**config.mk**
```make
export PLATFORM = ihp-sg13g2
export DESIGN_NAME = fifo_memory_based
export DESIGN_NICKNAME = d
export VERILOG_FILES = /design/src/rtl/fifo_memory_based.sv
export SDC_FILE = /design/constraint.sdc
export NUM_CORES = 1
export LEC_CHECK = 0
export ABC_AREA = 1
export BUFFER_PORTS_ARGS = -buffer_cell sg13g2_buf_2
export CAP_MARGIN = 20
export CORE_AREA = 18 18 146 149
export DETAILED_ROUTE_END_ITERATION = 8
export DIE_AREA = 0 0 164 167
export HOLD_SLACK_MARGIN = 0.05
export SLEW_MARGIN = 20
export SYNTH_ARGS = -nofsm -noshare
export SYNTH_HDL_FRONTEND = slang
export SYNTH_SLANG_ARGS = --single-unit
```
**constraint.sdc**
```tcl
create_clock -name clk -period 1.5 [get_ports clk]
set_input_delay 0.15 -clock clk [delete_from_list [all_inputs] [get_ports clk]]
set_output_delay 0.15 -clock clk [all_outputs]
set_load 0.005 [all_outputs]
```
**src/rtl/fifo_memory_based.sv**
```systemverilog
// Memory-based synchronous FIFO.
// Storage is a FIFO_DEPTH x DATA_WIDTH array addressed by separate write and
// read pointers; an occupancy counter drives the full/empty flags. Read data
// is registered, so a word appears on dout one edge after its read is taken.
// FIFO_DEPTH does not need to be a power of two: pointers wrap explicitly.
module fifo_memory_based #(
  parameter int DATA_WIDTH = 8,
  parameter int FIFO_DEPTH = 8
) (
  input  logic                  clk,
  input  logic                  rst,
  input  logic                  wr_en,
  input  logic                  rd_en,
  input  logic [DATA_WIDTH-1:0] din,
  output logic [DATA_WIDTH-1:0] dout,
  output logic                  full,
  output logic                  empty
);

  localparam int PTR_W = (FIFO_DEPTH > 1) ? $clog2(FIFO_DEPTH) : 1;
  localparam int CNT_W = $clog2(FIFO_DEPTH + 1);

  localparam logic [PTR_W-1:0] LAST_PTR  = PTR_W'(FIFO_DEPTH - 1);
  localparam logic [CNT_W-1:0] FULL_CNT  = CNT_W'(FIFO_DEPTH);
  localparam logic [CNT_W-1:0] EMPTY_CNT = '0;

  logic [DATA_WIDTH-1:0] mem [FIFO_DEPTH];

  logic [PTR_W-1:0] wr_ptr;
  logic [PTR_W-1:0] rd_ptr;
  logic [PTR_W-1:0] wr_ptr_next;
  logic [PTR_W-1:0] rd_ptr_next;
  logic [CNT_W-1:0] count;
  logic [CNT_W-1:0] count_next;

  logic rd_accept;
  logic wr_accept;

  // Flags come straight from the registered occupancy.
  assign full  = (count == FULL_CNT);
  assign empty = (count == EMPTY_CNT);

  // A read needs data present; a write needs room, where a same-cycle read
  // counts as freeing one slot so a full FIFO can stream.
  assign rd_accept = rd_en & ~empty;
  assign wr_accept = wr_en & (~full | rd_accept);

  // Pointer advance with explicit wrap at the last entry.
  always_comb begin
    wr_ptr_next = wr_ptr;
    rd_ptr_next = rd_ptr;
    if (wr_accept) begin
      if (wr_ptr == LAST_PTR) begin
        wr_ptr_next = '0;
      end else begin
        wr_ptr_next = wr_ptr + PTR_W'(1);
      end
    end
    if (rd_accept) begin
      if (rd_ptr == LAST_PTR) begin
        rd_ptr_next = '0;
      end else begin
        rd_ptr_next = rd_ptr + PTR_W'(1);
      end
    end
  end

  // Occupancy moves only when exactly one of read/write is taken.
  always_comb begin
    count_next = count;
    unique case ({wr_accept, rd_accept})
      2'b10:   count_next = count + CNT_W'(1);
      2'b01:   count_next = count - CNT_W'(1);
      default: count_next = count;
    endcase
  end

  // Storage array; never reset, stale words are unreachable once pointers clear.
  always_ff @(posedge clk) begin
    if (!rst && wr_accept) begin
      mem[wr_ptr] <= din;
    end
  end

  // Pointers and occupancy, cleared by synchronous reset.
  always_ff @(posedge clk) begin
    if (rst) begin
      wr_ptr <= '0;
      rd_ptr <= '0;
      count  <= '0;
    end else begin
      wr_ptr <= wr_ptr_next;
      rd_ptr <= rd_ptr_next;
      count  <= count_next;
    end
  end

  // Registered read data; reads the old word even when a write hits the same slot.
  always_ff @(posedge clk) begin
    if (rst) begin
      dout <= '0;
    end else if (rd_accept) begin
      dout <= mem[rd_ptr];
    end
  end

endmodule

```
==> flow_metrics.py <==
metrics = {
    "final_layout": {
        "finish.utilization": 0.508,
        "instances_no_fill": 585,
        "final_nets": 585,
        "area_delta_synth_final_pct": 17.7,
        "drive_gt1_frac": 0.0838,
        "antenna_cells": 0,
    },
    "status": {
        "failed_checks": "max-fanout violations",
        "status": "finished with violations",
    },
    "clock_tree": {
        "cts_root_buf": "buf_4",
        "cts_sinks": 82,
        "cts_buffers": 17,
        "cts_tree": "built",
        "clock_latency_ns": 0.34,
        "cts.reportedPaths.clkPinSlew_ns": 0.03,
        "clockBufferDepth": 2,
        "cts_max_level": 4,
    },
    "timing": {
        "setup_viol": 0,
        "final_hold_viol_count": 0,
        "timing.fmax_mhz": 717,
        "fin_tns_setup_ns": 0,
        "rsz0062_at_grt": "no",
        "slew_headroom": 0.906,
        "drv_fanout": 1,
        "hold_ws_ns": 0.109,
        "fin_crit_ns": 1.39,
        "setup_slack_ns": 0.106,
        "slew_violations": 0,
        "worst_clock_skew_ns": 0.00702,
        "max_slew.worst_pin.slew_ns": 0.236,
        "period_share": 0.929,
    },
    "detailed_routing": {
        "drc": 0,
        "drt-total-wl_um": 12800,
        "drtPass1Iterations": 4,
        "final_antenna_net_count": 0,
        "routed-wl-metal3_um": 5680,
        "drt-metal2-wl_um": 6720,
        "drt-initial-drc-count": 173,
        "vias_per_cell": 5.56,
        "wl_metal4_um": 344,
        "vias": 3253,
        "wl_per_cell_um": 21.8,
    },
    "die": {
        "dieArea_mm2": 0.0274,
        "rows": 34,
        "num_tap_cells": 0,
        "dieHeight_um": 167,
        "coreArea_mm2": 0.0164,
        "start_util": 0.431,
        "ioPinCount": 22,
        "die_x_um": 164,
    },
    "grt": {
        "grt_pass1_wl_um": 20400,
        "antenna_found_initial": 0,
        "globalRouteOverflowTotal": 0,
        "first_global_vias": 3308,
        "grt_max_degree": 17,
        "grt_util_all_layers": 0.0655,
    },
    "logic_synthesis": {
        "yosysMostFrequentCell": "dfrbpq_1",
        "synth_area_leaders": "dfrbpq_1, nand2_1, o21ai_1",
        "ys_ff_latch": 82,
        "synth_area_mm2": 0.00708,
        "synth_top_area_share": 0.567,
        "synth.distinct_cells": 26,
        "avgSynthCellArea_um2": 16.3,
        "ys.flop_type": "dfrbpq_1",
        "yosysSeqAreaShare": 0.567,
        "yosys-top-cells-count": "dfrbpq_1, nand2_1, o21ai_1",
        "postSynthCellCount": 434,
        "ys_warn_count": 1,
        "yosysTopAreaCell": "dfrbpq_1",
    },
    "hold_path": {
        "min_to": "mem[7][2]$_DFFE_PP_",
        "holdPathStages": 3,
        "hp-start": "din[2]",
        "hold_path.class": "in -> reg",
    },
    "place": {
        "pre_cts_slack_ns": 0.0790,
        "dpl.hpwl_um": 9610,
        "placed_cells": 550,
        "gp_congestion": 0.453,
        "io_buffers": 21,
    },
    "setup_path": {
        "crit_path_end_kind": "flop",
        "rr_startpoint": "count[0]$_SDFFE_PP0P_",
        "cp.arrival_ns": 1.60,
        "crit_path_start_kind": "flop",
        "critPathMaxFanout": 6,
        "path_class": "reg -> reg",
        "crit_required_ns": 1.71,
        "r2r_slack_ns": 0.11,
        "r2r_cells": 9,
        "r2r-end": "mem[4][2]$_DFFE_PP_",
    },
    "power_and_ir_drop": {
        "power_density_mw_per_mm2": 678,
        "total_leakage_power_nw": 539,
        "peakVddDrop_mv": 10.9,
    },
    "run": {
        "drv_cap": 0,
    },
}
-- cell type report --
type                       instances  area [um^2]
clock inverter                    14         76.2
fill                             965         8070
clock buffer                      17          392
inverter                          29          163
multi-input combinational        298         2580
tie                               82          595
sequential                        82         4020
timing repair buffer              63          508
-- where the power goes --
| part | switching, mW | internal (mW) |
|---|---|---|
| Combinational | 0.396 | 0.279 |
| Clock | 0.602 | 0.832 |
| Sequential | 0.124 | 3.41 |
| Total | 1.12 | 4.53 |
-- cell usage in the layout, fill, tap and decap left out, types with 2 or more instances in the layout --
cell / count
a21oi_1: 36
a221oi_1: 4
a22oi_1: 7
buf_1: 39
buf_2: 23
buf_8: 16
dfrbpq_1: 82
inv_1: 42
nand2_1: 75
nand2_2: 2
nand2b_1: 24
nand3_1: 33
nand4_1: 5
nor2_1: 35
nor2_2: 3
nor2b_1: 3
nor3_1: 6
o21ai_1: 60
tiehi: 82
-- through the flow --
step / power (mW) / instance area (um^2)
floorplan: 4.02 / 7670
global placement: 4.21 / 7830
detailed placement: 4.24 / 7830
CTS: 5.68 / 8310
global route: 5.89 / 8340
finish: 5.65 / 8340
-- timing repair --
item                       CTS  global route
hold buffers                 1             0
setup buffers                0             3
setup endpoints to repair    0             5
gates resized for setup      0             0
hold endpoints to repair     2             0
-- how the worst max path moves through the flow --
| stage | start | depth (start not counted) | endpoint | slack [ns] |
|---|---|---|---|---|
| floorplan | count[0]$_SDFFE_PP0P_ | 10 | mem[3][7]$_DFFE_PP_ | 0.37 |
| global placement | count[0]$_SDFFE_PP0P_ | 8 | mem[5][6]$_DFFE_PP_ | 0.13 |
| detailed placement | count[0]$_SDFFE_PP0P_ | 8 | mem[5][6]$_DFFE_PP_ | 0.08 |
| CTS | count[0]$_SDFFE_PP0P_ | 8 | mem[5][6]$_DFFE_PP_ | 0.06 |
| global route | count[0]$_SDFFE_PP0P_ | 9 | mem[1][3]$_DFFE_PP_ | 0.008 |
| finish | count[0]$_SDFFE_PP0P_ | 9 | mem[4][2]$_DFFE_PP_ | 0.11 |
-- layer usage --
metal,track usage,share of wire,vias up
Metal5,0,0,-
Metal4,0.00228,0.027,0
Metal3,0.105,0.45,67
Metal2,0.161,0.53,1464
Metal1,-,-,1722
-- state kept, by name (all words and copies together), names as in the netlist --
register and count:
mem 64, dout 8, count 4, rd_ptr 3, wr_ptr 3
-- worst max-delay path: stages, from the launching register on --
cell	delay (ns)
dfrbpq_1	0.26
inv_4	0.04
and3_1	0.10
nand2b_2	0.04
nand2_2	0.07
nor2_1	0.20
nand4_1	0.25
buf_1	0.13
buf_1	0.10
o21ai_1	0.09
-- cell families after synthesis --
kind of cell,after synthesis,synth area share
AO/OA/AOI/OAI,108,0.144
XOR/XNOR,1,0.00205
buffers and inverters,53,0.0666
flip-flops,82,0.567
other,1,0.00103
AND/OR/NAND/NOR,189,0.219
Note: power is estimated with default switching activity, not from simulation.
